`src/rtl/io_arbiter_pkg.sv`:
```
// ============================================================================
// types : shared enums and constants for the I/O bus arbiter
// Rev 1.0
// ============================================================================
`default_nettype none

package types;

  localparam int N_IO_MASTERS = 2;

  typedef enum logic [1:0] {
    IDLE  = 2'd0,
    ISSUE = 2'd1,
    RESP  = 2'd2
  } arb_state_t;

  typedef enum logic {
    OP_RD = 1'b0,
    OP_WR = 1'b1
  } io_op_t;

endpackage

`default_nettype wire

```
`src/rtl/io_arbiter_rr_pick2.sv`:
```
// ============================================================================
// rr_pick2 : two-way round-robin pick; owner register plus tie-break grant
// Rev 1.0
// ============================================================================
`default_nettype none

module rr_pick2
  import types::*;
(
  input  logic                    clk,
  input  logic                    reset_n,
  input  logic [N_IO_MASTERS-1:0] req_i,
  input  logic                    en_i,
  output logic                    gnt_valid_o,
  output logic                    gnt_idx_o,
  output logic                    owner_o
);

  logic owner_q;
  logic owner_d;
  logic gnt_idx;

  // On a tie the master that is not the current owner wins.
  always_comb begin
    gnt_idx = owner_q;
    case (req_i)
      2'b01:   gnt_idx = 1'b0;
      2'b10:   gnt_idx = 1'b1;
      2'b11:   gnt_idx = ~owner_q;
      default: gnt_idx = owner_q;
    endcase
    owner_d = (en_i && (|req_i)) ? gnt_idx : owner_q;
  end

  always_ff @(posedge clk) begin
    if (!reset_n) begin
      owner_q <= 1'b1;
    end else begin
      owner_q <= owner_d;
    end
  end

  assign gnt_valid_o = |req_i;
  assign gnt_idx_o   = gnt_idx;
  assign owner_o     = owner_q;

endmodule

`default_nettype wire

```
`src/rtl/io_arbiter.sv`:
```
// ============================================================================
// io_arbiter : two-master round-robin arbiter and strobe sequencer, I/O bus
// Rev 1.0
// ============================================================================
`default_nettype none

module io_arbiter
  import types::*;
#(
  parameter int          TIMEOUT      = 64,
  parameter logic [15:0] TIMEOUT_DATA = 16'hDEAD
) (
  input  logic                          clk,
  input  logic                          reset_n,
  input  logic [N_IO_MASTERS-1:0]       m_rd,
  input  logic [N_IO_MASTERS-1:0]       m_wr,
  input  logic [N_IO_MASTERS-1:0][15:0] m_addr,
  input  logic [N_IO_MASTERS-1:0][15:0] m_wdata,
  output logic [N_IO_MASTERS-1:0]       m_ack,
  output logic [15:0]                   m_rdata,
  output logic                          io_rd,
  output logic                          io_wr,
  output logic [15:0]                   io_addr,
  output logic [15:0]                   io_dout,
  input  logic [15:0]                   io_din,
  input  logic                          io_ready,
  output logic                          owner,
  output logic                          timeout_err,
  input  logic                          err_clr
);

  localparam int            CW      = $clog2(TIMEOUT + 1);
  localparam logic [CW-1:0] TMO_CNT = CW'(TIMEOUT);

  arb_state_t                  state_q;
  io_op_t                      op_q;
  logic [CW-1:0]               cnt_q;
  logic [CW-1:0]               cnt_d;
  logic                        io_rd_q;
  logic                        io_wr_q;
  logic [15:0]                 io_addr_q;
  logic [15:0]                 io_dout_q;
  logic [N_IO_MASTERS-1:0]     m_ack_q;
  logic [15:0]                 m_rdata_q;
  logic                        timeout_err_q;

  logic [N_IO_MASTERS-1:0]     req;
  logic                        gnt_valid;
  logic                        gnt_idx;

  assign req   = m_rd | m_wr;
  assign cnt_d = cnt_q + 1'b1;

  rr_pick2 u_pick (
    .clk         (clk),
    .reset_n     (reset_n),
    .req_i       (req),
    .en_i        (state_q == IDLE),
    .gnt_valid_o (gnt_valid),
    .gnt_idx_o   (gnt_idx),
    .owner_o     (owner)
  );

  always_ff @(posedge clk) begin
    if (!reset_n) begin
      state_q       <= IDLE;
      op_q          <= OP_RD;
      cnt_q         <= '0;
      io_rd_q       <= 1'b0;
      io_wr_q       <= 1'b0;
      io_addr_q     <= 16'h0000;
      io_dout_q     <= 16'h0000;
      m_ack_q       <= '0;
      m_rdata_q     <= 16'h0000;
      timeout_err_q <= 1'b0;
    end else begin
      // Clear first so a same-cycle timeout below overrides it.
      if (err_clr) timeout_err_q <= 1'b0;
      case (state_q)
        IDLE: begin
          m_ack_q <= '0;
          if (gnt_valid) begin
            // A read takes precedence when both strobes are requested.
            op_q      <= m_rd[gnt_idx] ? OP_RD : OP_WR;
            io_rd_q   <= m_rd[gnt_idx];
            io_wr_q   <= ~m_rd[gnt_idx];
            io_addr_q <= m_addr[gnt_idx];
            io_dout_q <= m_wdata[gnt_idx];
            cnt_q     <= '0;
            state_q   <= ISSUE;
          end
        end
        ISSUE: begin
          if (io_ready) begin
            io_rd_q   <= 1'b0;
            io_wr_q   <= 1'b0;
            m_rdata_q <= (op_q == OP_RD) ? io_din : 16'h0000;
            m_ack_q   <= owner ? 2'b10 : 2'b01;
            state_q   <= RESP;
          end else if (cnt_d == TMO_CNT) begin
            cnt_q         <= cnt_d;
            io_rd_q       <= 1'b0;
            io_wr_q       <= 1'b0;
            m_rdata_q     <= TIMEOUT_DATA;
            m_ack_q       <= owner ? 2'b10 : 2'b01;
            timeout_err_q <= 1'b1;
            state_q       <= RESP;
          end else begin
            cnt_q <= cnt_d;
          end
        end
        RESP: begin
          m_ack_q <= '0;
          state_q <= IDLE;
        end
        default: begin
          io_rd_q <= 1'b0;
          io_wr_q <= 1'b0;
          m_ack_q <= '0;
          state_q <= IDLE;
        end
      endcase
    end
  end

  assign io_rd       = io_rd_q;
  assign io_wr       = io_wr_q;
  assign io_addr     = io_addr_q;
  assign io_dout     = io_dout_q;
  assign m_ack       = m_ack_q;
  assign m_rdata     = m_rdata_q;
  assign timeout_err = timeout_err_q;

endmodule

`default_nettype wire
```
`config.mk`:
```
export PLATFORM = asap7
export DESIGN_NAME = io_arbiter
export DESIGN_NICKNAME = d
export VERILOG_FILES = /design/src/rtl/io_arbiter_pkg.sv /design/src/rtl/io_arbiter_rr_pick2.sv /design/src/rtl/io_arbiter.sv
export SDC_FILE = /design/constraint.sdc
export NUM_CORES = 1
export LEC_CHECK = 0
export ABC_AREA = 1
export BUFFER_PORTS_ARGS = -buffer_cell BUFx2_ASAP7_75t_R
export CORE_MARGIN = 1
export CORE_UTILIZATION = 40
export CORNER = TC
export DETAILED_ROUTE_END_ITERATION = 16
export PLACE_DENSITY = 0.67
export SYNTH_ARGS = -nofsm -noshare
export SYNTH_HDL_FRONTEND = slang
export SYNTH_SLANG_ARGS = --single-unit
```
`constraint.sdc`:
```
# times in ps, capacitances in fF
create_clock -name clk -period 363 [get_ports clk]
set_input_delay 72.6 -clock clk [delete_from_list [all_inputs] [get_ports clk]]
set_output_delay 72.6 -clock clk [all_outputs]
set_load 2 [all_outputs]
```
# [Word level (Yosys, flattened, before mapping)]
# Index checks and enable logic that the tools add are counted.
[word_totals] in_bits=88 output_inout_bits=54 ff_bits=64 word_cells=68
[op_classes] bitwise_logic=4 add_sub_neg=1 n_mux=31 reduce_logical=11 magnitude_cmp=1 n_eq_ne=9
[op_table] operator="2-to-1 mux 16 bit" n=7
[op_table] operator="2-to-1 mux 7 bit" n=2
[op_table] operator="one-hot mux 7 bit (2 select lines)" n=1
[op_table] operator="2-to-1 mux 2 bit" n=6
[op_table] operator="2-to-1 mux 1 bit" n=11
[op_table] operator="one-hot mux 1 bit (3 select lines)" n=3
[op_table] operator="AND reduction 2 bit" n=4
[op_table] operator="adder 7 x 1 -> 7 bit (second input constant)" n=1
[op_table] operator="== test 7 bit (second input constant)" n=1
[op_table] operator="== test 2 bit (second input constant)" n=3
[op_table] operator="AND reduction 3 bit" n=2
[op_table] operator="== test 2 x 1 -> 1 bit (second input constant)" n=2
[op_table] operator="!= test 2 bit (second input constant)" n=2
[op_table] operator="one-hot mux 2 bit (2 select lines)" n=1
[op_table] operator="nonzero test 2 bit" n=2
[op_table] operator="!= test 3 bit (second input constant)" n=1
[op_table] operator="NOT 1 bit" n=3
[op_table] operator="logical NOT 2 bit" n=1
[op_table] operator="< comparator 1 x 2 -> 1 bit (second input constant)" n=1
[op_table] operator="OR 2 bit" n=1
[op_table] operator="OR reduction 2 bit" n=1
[op_table] operator="logical AND 1 bit" n=1

# [Depth between registers and ports, before layout]
# Gate-level depths: netlist of run 1.
[depth] word_depth=8 mapped_depth=8 ltp_nobuf=7

# [Hierarchy]
# From an unflattened synthesis of run 1, not the netlist that was laid out.
[hier_totals] hier_cells=418 area_unflattened_um2=49.878
[by_module_without_submodules] module="io_arbiter" area_per_inst_um2=48.318 seq_area_each_um2=18.371 cells_each=403 n_inst=1
[by_module_without_submodules] module="rr_pick2" area_per_inst_um2=1.560 seq_area_each_um2=0.292 cells_each=15 n_inst=1

# [Worst setup path after synthesis of run 1]
# Ideal clock, no wire load.
[synth_timing] path_type="in2reg" start="input port reset_n" end="register io_addr_q[0], in the netlist io_addr[0]" slack_ps=114.6 t_required_ps=341.4 setup_time_ps=21.6 path_stages=6 path_buffers=2 arrival_ps=226.8 path_cell_list="BUFx2 -> INVx2 -> NOR2x2 -> INVx4 -> BUFx12f -> OAI22x1"
[synth_lines] element="start: declaration" line_no="io_arbiter.sv:14" source="input logic reset_n,"
[synth_lines] element="end signal: assignment" line_no="io_arbiter.sv:87" source="io_addr_q <= m_addr[gnt_idx];"
[synth_lines] element="end: declaration" line_no="io_arbiter.sv:41" source="logic [15:0] io_addr_q;"

# [Final worst setup path of run 1]
[layout_timing] start="register state_q[1]" end="register io_addr_q[12], in the netlist io_addr[12]"
[layout_via] elab_chain_len=2
[layout_lines] element="start: declaration" line_no="io_arbiter.sv:35" source="arb_state_t state_q;"
[layout_lines] element="start signal: assignment" line_no="io_arbiter.sv:66" source="state_q <= IDLE;"
[layout_lines] element="start signal: assignment" line_no="io_arbiter.sv:90" source="state_q <= ISSUE;"
[layout_lines] element="start signal: assignment" line_no="io_arbiter.sv:99" source="state_q <= RESP;"
[layout_lines] element="logical NOT 2 bit" line_no="io_arbiter.sv:79" source="case (state_q)"
[layout_lines] element="AND reduction 2 bit (no line)"
# No other way between the ends.
# A chain may end at the register's enable or synchronous reset.

==> results of run 1 <==
state kept, by name, indices dropped and copies added (netlist names):
register and cells:
io_rd 1, m_rdata 16, op_q 1, u_pick.owner_o 1, cnt_q 7, state_q 2
m_ack 2, io_wr 1, timeout_err 1, io_dout 16, io_addr 16
kinds of logic after synthesis:
| group | share of synthesized area (%) |
|---|---|
| AOI/OAI and AO/OA | 29.6 |
| and+or+nand+nor | 19.5 |
| buffers and inverters | 12.8 |
| DFF | 38.1 |
power groups by stage:
stage / Combinational, mW / Sequential [mW] / Clock (mW)
floorplan: 0.142 / 0.271 / 0
global placement: 0.180 / 0.274 / 0
detailed placement: 0.181 / 0.274 / 0
CTS: 0.181 / 0.266 / 0.155
global route: 0.189 / 0.268 / 0.162
finish: 0.179 / 0.266 / 0.153
critical path, delay by kind of cell, from the launching register on:
family | cells | cell delay (ps)
AO/OA/AOI/OAI | 3 | 92
AND/OR/NAND/NOR | 2 | 90
flip-flops | 1 | 71
through the flow:
stage	setup WS, ps	hold WS, ps	std cells
after CTS	81.2	29.5	599
after global routing	69.8	26.9	599
after detailed placement	54.7	52.7	583
after floorplan	115	51.2	374
final	78.2	30.1	599
after global placement	59.6	52.3	583
Yosys cell counts:
master / n / share of area [%]
OAI21x1: 43 / 10
OA21x2: 3 / 0.62
BUFx3: 4 / 0.71
DFFHQNx1: 64 / 38
NAND3x1: 1 / 0.33
AND3x1: 4 / 0.71
OA211x2: 1 / 0.24
AOI21x1: 26 / 6.2
NOR2x1: 39 / 7.0
BUFx2: 7 / 1.0
INVx2: 5 / 0.59
INVx1: 63 / 5.6
NOR3x1: 1 / 0.33
NOR2x2: 6 / 1.8
AOI22x1: 1 / 0.30
NAND2x1: 36 / 6.4
OAI22x1: 32 / 9.5
AND2x2: 4 / 0.71
NAND2x2: 3 / 0.89
INVx5: 1 / 0.21
INVx4: 2 / 0.36
AND2x4: 2 / 0.59
BUFx12f: 8 / 4.3
OR4x1: 2 / 0.42
OR3x1: 1 / 0.18
OR2x2: 1 / 0.18
AO21x1: 14 / 2.5
layer usage:
metal	share of wire (%)	track usage (%)
M2	35	14.9
M3	45	13.9
M4	10	3.40
M5	10	4.57
M6	0	0
M7	0	0
worst paths after layout:
check	start	end	slack (ps)	depth (start not counted)
setup reg to reg	state_q[1]	io_addr[12]	78	5
hold reg to reg	io_dout[8]	io_dout[8]	52	1
setup / recovery	state_q[1]	io_addr[12]	78	5
hold / removal	m_wdata[6]	io_dout[6]	30	3
area by class of cell:
cell class	count	area share, %
tap	80	3.82
timing repair buffer	148	17.9
inverter	71	5.44
multi-input combinational	220	39.4
clock buffer	15	2.72
sequential	64	30.6
clock inverter	1	0.119
==> run summary, run 1 <==
cts repair resizes: 0
pwr dens: 9780 nW/um^2
maximum level of the CTS H-tree: 3
Synth Cell Area: 49.0 sq um
Post-CTS Hold Fix Bufs: 0
ant diodes: 0
Overflow after GRT: 0
area growth from synthesis to layout: 24.6%
placer congestion estimate: 0.542
crit path max-delay cell type: AND2x4
internal power: 0.396 mW
via count: 3572
Seq. cell area: 18.7 sq um
syn avg cell area: 0.131 sq um
share of cells above drive strength 1: 37.0%
total negative slack: 0 ps
Tot GR Track Use: 7.44%
TritonCTS clock tree: done
RSZ-0062 raised after global routing: no
WL M3: 461 microns
Peak supply drop: 5200 uV
Routed WL: 1030 microns
antenna-violating nets left: 0
min cycle time layout: 285 ps
first-pass GRT wire length: 1630 microns
die area: 171 sq um
power share of the sequential group: 44.5%
Worst setup SP type: register
most frequent cells in the layout: BUFx2 (142), DFFHQNx1 (64), INVx1 (63), OAI21x1 (43), NOR2x1 (39)
P_sw: 0.201 mW
Slew Limit Fails: 0
Comb power frac: 30.0%
Synth Register Bits: 64
clk slew on worst S/H paths: 22 ps
DP Area: 59.3 sq um
multi-input logic area: 24.1 sq um
Finished Cell Area: 61.1 sq um
status: finished, final reports clean
Setup CP Type: reg2reg
clock sink count: 64
worst clock skew: 3.34 ps
post-synthesis sequential area ratio: 38.1%
vias in the first global route: 3750
Die Y: 13.1 microns
final hold vios: 0
worst endpoint required time: 409 ps
synthesized netlist cell count: 374
Slew headroom: 60.0%
Root Buffer: BUFx4
Die Wd: 13.1 microns
max-cap viol count: 0
HPWL Detailed: 822 microns
Net Count, Synth: 462
worst path cell trace: NAND2x1, AOI21x1, AND2x4, OAI21x1, OAI22x1
clock buffer depth: 2
sw frac: 33.7%
Starting Density: 41.2%
fill count: 653
WP data arrival: 331 ps
Clock Power Share: 25.5%
Initial DRC Count: 42
Hold Path Class: in2reg
worst skew pair latency: 61 ps
Final Cycle Share: 78.5%
largest net degree at the start of global routing: 35
DRC: 0
Power Total: 0.598 mW
most common cell after layout, fill and taps aside: BUFx2
critical path fanouts, max: 34
Post CTS Setup Buffer Count: 0
CTS buffer count: 9
Yosys warnings: 1
endpoints failing setup: 0
M2 WL: 364 microns
routed wl M4: 104 microns
core area: 119 sq um
Leakage: 49.0 nW
worst slew pin tran: 128 ps
I/O pin count: 142
nets: 602
Critical Path Sink Type: register
Util after Layout: 51.3%
Fmax: 3510 MHz
Pre-Repair DR Iteration Count: 4
routed vias/inst: 5.96
FP Rows: 40
Netlist cell types: 27
WL/cell: 1.73 microns
slowest stage delay, CP: 74 ps
IO Port Bufs: 141
Note: power is estimated with default switching activity, not from simulation.
==> run 2, diff against run 1 <==
- PLACE_DENSITY: 0.67 -> 0.7
- clock period: 363 -> 260 ps (I/O delays scaled with it)
==> run summary, run 2 (same netlist as run 1, synthesis figures left out) <==
M2 WL: 376 microns (+3.3%)
maximum level of the CTS H-tree: 3 (unchanged)
share of cells above drive strength 1: 38.2% (+1.2 points)
worst clock skew: 3.93 ps (+0.592 ps)
ant diodes: 0 (unchanged)
Setup CP Type: reg2reg
Power Total: 0.857 mW (+43%)
endpoints failing setup: 0 (unchanged)
most frequent cells in the layout: BUFx2 (144), DFFHQNx1 (64), INVx1 (63), OAI21x1 (43), NOR2x1 (39)
CTS buffer count: 9 (unchanged)
Tot GR Track Use: 7.59% (+0.15 points)
clock sink count: 64 (unchanged)
Pre-Repair DR Iteration Count: 3 (-1)
vias in the first global route: 3854 (+2.8%)
Peak supply drop: 5880 uV (+13%)
Critical Path Sink Type: register
DP Area: 60.6 sq um (+2.1%)
most common cell after layout, fill and taps aside: BUFx2
routed vias/inst: 6.05 (+1.4%)
WL M3: 452 microns (-2.0%)
pwr dens: 13700 nW/um^2 (+40%)
r2r endpoint: cnt_q[1]
TritonCTS clock tree: done
antenna-violating nets left: 0 (unchanged)
WL/cell: 1.70 microns (-1.3%)
Starting Density: 41.2% (unchanged)
RSZ-0062 raised after global routing: no
core area: 119 sq um (unchanged)
Post-CTS Hold Fix Bufs: 0 (unchanged)
max-cap viol count: 0 (unchanged)
Post CTS Setup Buffer Count: 0 (unchanged)
status: finished, final reports clean
fin cells: 609 (+1.7%)
crit path from: state_q[1]
first-pass GRT wire length: 1670 microns (+2.8%)
WP data arrival: 297 ps (-34 ps)
Routed WL: 1040 microns (+0.39%)
clock buffer depth: 2 (unchanged)
worst skew pair latency: 61 ps (about the same)
via count: 3683 (+3.1%)
die area: 171 sq um (unchanged)
Overflow after GRT: 0 (unchanged)
top layer in use: M5
clk slew on worst S/H paths: 22 ps (about the same)
reg-to-reg slack, setup: 11 ps (-67 ps)
Seq. cell area: 18.7 sq um (unchanged)
final hold vios: 0 (unchanged)
fin worst setup slack: 11.2 ps (-67.0 ps)
Worst setup SP type: register
hold slack final: 9.55 ps (-20.5 ps)
multi-input logic area: 24.1 sq um (unchanged)
nets: 612 (+1.7%)
area growth from synthesis to layout: 27.3%
Die Wd: 13.1 microns (unchanged)
Critical R2R Launch: state_q[1]
I/O pin count: 142 (unchanged)
Slew Limit Fails: 0 (unchanged)
Fmax: 4020 MHz (+14%)
Hold Path Class: in2reg
R2R cell count: 7 (+2)
FP Rows: 40 (unchanged)
worst slack at placement: 9.95 ps (-44.8 ps)
Die Y: 13.1 microns (unchanged)
routed wl M4: 113 microns (+8.7%)
HPWL Detailed: 851 microns (+3.5%)
Util after Layout: 52.4% (+1.1 points)
min cycle time layout: 249 ps (-36.0 ps)
total negative slack: 0 ps (unchanged)
critical path fanouts, max: 5 (-85%)
largest net degree at the start of global routing: 34 (-2.9%)
DRC: 0 (unchanged)
Slew headroom: 73.4% (+13 points)
dpl cells: 593 (+1.7%)
fill count: 612 (-6.3%)
worst endpoint required time: 308 ps (-101 ps)
cts repair resizes: 0 (unchanged)
placer congestion estimate: 0.539 (-0.63%)
Worst Setup EP: cnt_q[1]
worst slew pin tran: 85.0 ps (-43.1 ps)
Finished Cell Area: 62.4 sq um (+2.1%)
Leakage: 51.2 nW (+4.4%)
Initial DRC Count: 53 (+26%)
IO Port Bufs: 141 (unchanged)
Final Cycle Share: 95.7% (+17 points)
Root Buffer: BUFx4
==> run 2: cell types whose count changed in the layout (fill, tap and decap cells not counted), sizes merged <==
cell / delta
BUF: +10
==> run 2: worst max-delay path: stages (launching register included) <==
cell and delay (ps):
DFFHQNx1 69, NAND2x1 25, AOI21x1 24, BUFx3 30
NOR2x1 28, INVx2 16, NAND2x1 17, AND3x1 27
==> run 2: how the worst min path moves through the flow <==
stage | from | to | depth (start not counted)
floorplan | io_addr[0] | io_addr[0] | 1
global placement | io_dout[6] | io_dout[6] | 1
detailed placement | io_addr[0] | io_addr[0] | 1
CTS | m_addr[6] | io_addr[6] | 3
global route | m_addr[0] | io_addr[0] | 3
finish | m_addr[0] | io_addr[0] | 3
==> run 2: area by class of cell <==
class	count	share of cell area, %
multi-input cells	220	38.6
flip-flops and latches	64	29.9
repair buffers	158	19.5
inverters	71	5.33
well taps	80	3.74
clock buffers	15	2.80
clock inverters	1	0.117
==> run 2: where the power goes <==
group / leakage [nW] / internal [mW] / switching, mW
combinational: 34.5 / 0.107 / 0.158
clock: 2.28 / 0.123 / 0.102
sequential: 14.4 / 0.344 / 0.0244
total: 51.2 / 0.573 / 0.284
==> run 2: per-layer routing <==
| metal | GRT usage, % | vias to the layer above |
|---|---|---|
| M7 | 0 | - |
| M6 | 0 | 0 |
| M5 | 4.25 | 0 |
| M4 | 3.38 | 110 |
| M3 | 14.0 | 209 |
| M2 | 15.8 | 1864 |
| M1 | - | 1500 |
==> run 3, diff against run 2 <==
- BUFFER_PORTS_ARGS: -buffer_cell BUFx2_ASAP7_75t_R -> -buffer_cell BUFx4_ASAP7_75t_R
==> run summary, run 3 (same netlist as run 1, synthesis figures left out) <==
status: finished, final reports clean
Worst setup SP type: register
worst skew pair latency: 61 ps (about the same)
total negative slack: 0 ps (unchanged)
busiest layer in global routing: M2
first-pass GRT wire length: 1720 microns (+3.1%)
HPWL Detailed: 877 microns (+3.2%)
pwr dens: 12800 nW/um^2 (-6.8%)
IO Port Bufs: 141 (unchanged)
vias in the first global route: 3765 (-2.3%)
endpoints failing setup: 0 (unchanged)
crit path max-delay cell type: DFFHQNx1
Setup CP Type: reg2reg
Root Buffer: BUFx4
final hold vios: 0 (unchanged)
sw frac: 33.5% (+0.40 points)
DRC: 0 (unchanged)
max-cap viol count: 0 (unchanged)
clk slew on worst S/H paths: 22 ps (about the same)
crit-path most repeated cell: NAND2x1
cts repair resizes: 0 (unchanged)
fill count: 656 (+7.2%)
I/O pin count: 142 (unchanged)
internal power: 0.566 mW (-1.2%)
M2 Use GR: 17.6% (+1.8 points)
antenna-violating nets left: 0 (unchanged)
CP bufs+invs: 2 (unchanged)
min cycle time layout: 244 ps (-4.90 ps)
FP Rows: 40 (unchanged)
largest net degree at the start of global routing: 34 (unchanged)
Slew headroom: 75.3% (+1.9 points)
Power Total: 0.852 mW (-0.59%)
clock sink count: 64 (unchanged)
Overflow after GRT: 0 (unchanged)
worst endpoint required time: 308 ps (about the same)
Slew Limit Fails: 0 (unchanged)
power share of the sequential group: 43.3% (+0.4 points)
Routed WL: 1080 microns (+4.2%)
TritonCTS clock tree: done
M3 Use GR: 14.2% (+0.15 points)
fin worst setup slack: 16.1 ps (+4.90 ps)
ant diodes: 0 (unchanged)
area growth from synthesis to layout: 35.7%
clock buffer depth: 2 (unchanged)
P_sw: 0.286 mW (+0.60%)
worst slack at placement: 11.2 ps (+1.27 ps)
worst slew pin tran: 78.9 ps (-6.05 ps)
maximum level of the CTS H-tree: 3 (unchanged)
nets: 617 (+0.82%)
Hold Path Class: in2reg
via count: 3667 (-0.43%)
Die Y: 13.1 microns (unchanged)
Peak supply drop: 5430 uV (-7.6%)
Comb power frac: 35.1% (+4.2 points)
Clock Power Share: 21.6% (-4.6 points)
Pre-Repair DR Iteration Count: 3 (unchanged)
most common cell after layout, fill and taps aside: BUFx4
Die Wd: 13.1 microns (unchanged)
Post CTS Setup Buffer Count: 0 (unchanged)
Leakage: 59.5 nW (+16%)
Post-CTS Hold Fix Bufs: 0 (unchanged)
CP top delay family: simple AND/OR/NAND/NOR gates
Critical Path Sink Type: register
GR Util M4: 3.07% (-0.31 points)
die area: 171 sq um (unchanged)
routed vias/inst: 5.98 (-1.1%)
slowest stage delay, CP: 70 ps (about the same)
Tot GR Track Use: 7.90% (+0.31 points)
Initial DRC Count: 52 (-1.9%)
most frequent cells in the layout: BUFx4 (150), DFFHQNx1 (64), INVx1 (63), OAI21x1 (43), NOR2x1 (39)
Starting Density: 41.2% (unchanged)
WL/cell: 1.77 microns (+3.6%)
RSZ-0062 raised after global routing: no
Final Cycle Share: 93.8% (-1.9 points)
WP data arrival: 292 ps (-5 ps)
share of cells above drive strength 1: 38.6% (+0.46 points)
worst path cell trace: NAND2x1, AOI21x1, BUFx3, NOR2x1, INVx2, NAND2x1, AND3x1
worst clock skew: 3.54 ps (-0.386 ps)
hold slack final: 17.1 ps (+7.59 ps)
Fmax: 4100 MHz (+2.0%)
core area: 119 sq um (unchanged)
placer congestion estimate: 0.566 (+5.2%)
critical path fanouts, max: 4 (-1)
CTS buffer count: 9 (unchanged)
[run 3: power by group through the flow]
stage | Combinational [mW] | Clock (mW) | Sequential [mW]
3_5_place_dp | 0.302 | 0 | 0.381
4_1_cts | 0.303 | 0.188 | 0.369
5_1_grt | 0.314 | 0.199 | 0.371
6_report | 0.299 | 0.184 | 0.369
2_1_floorplan | 0.198 | 0 | 0.378
3_3_place_gp | 0.300 | 0 | 0.380
[run 3: path summary, 6_finish.rpt]
path	from	to	slack (ps)	cells past startpoint
worst max-delay path	state_q[1]	cnt_q[1]	16	7
worst min-delay path	m_addr[5]	io_addr[5]	17	3
worst max register to register	state_q[1]	cnt_q[1]	16	7
worst min register to register	io_dout[13]	io_dout[13]	53	1
[run 3: metal layers]
layer | routed length, microns | vias to the layer above
M3 | 470 | 193
M5 | 95 | 0
M6 | 0 | 0
M1 | - | 1509
M4 | 102 | 116
M2 | 414 | 1849
M7 | 0 | -
[run 3: layout make-up]
cell class,instances,area (sq um),area share [%]
Sequential cell,64,18.7,28.1
Tap cell,80,2.33,3.51
Clock buffer,12,1.18,1.78
Timing Repair Buffer,163,16.7,25.1
Multi-Input combinational cell,220,24.1,36.2
Clock inverter,3,0.219,0.329
Inverter,71,3.32,5.00
[run 3: stage by stage]
step                      instance area, sq um  utilization [%]  instances
final                                     66.5             55.9        613
after global routing                      66.5             55.9        613
after CTS                                 66.5             55.9        613
after detailed placement                  65.1             54.7        598
after global placement                    65.1             54.7        598
after floorplan                           49.0                -        374
[run 3: worst min-delay path, delay by kind of cell]
family | cells | cell delay [ps]
buffers and inverters | 1 | 22
and+or+nand+nor | 1 | 11
AOI/OAI and AO/OA | 1 | 8
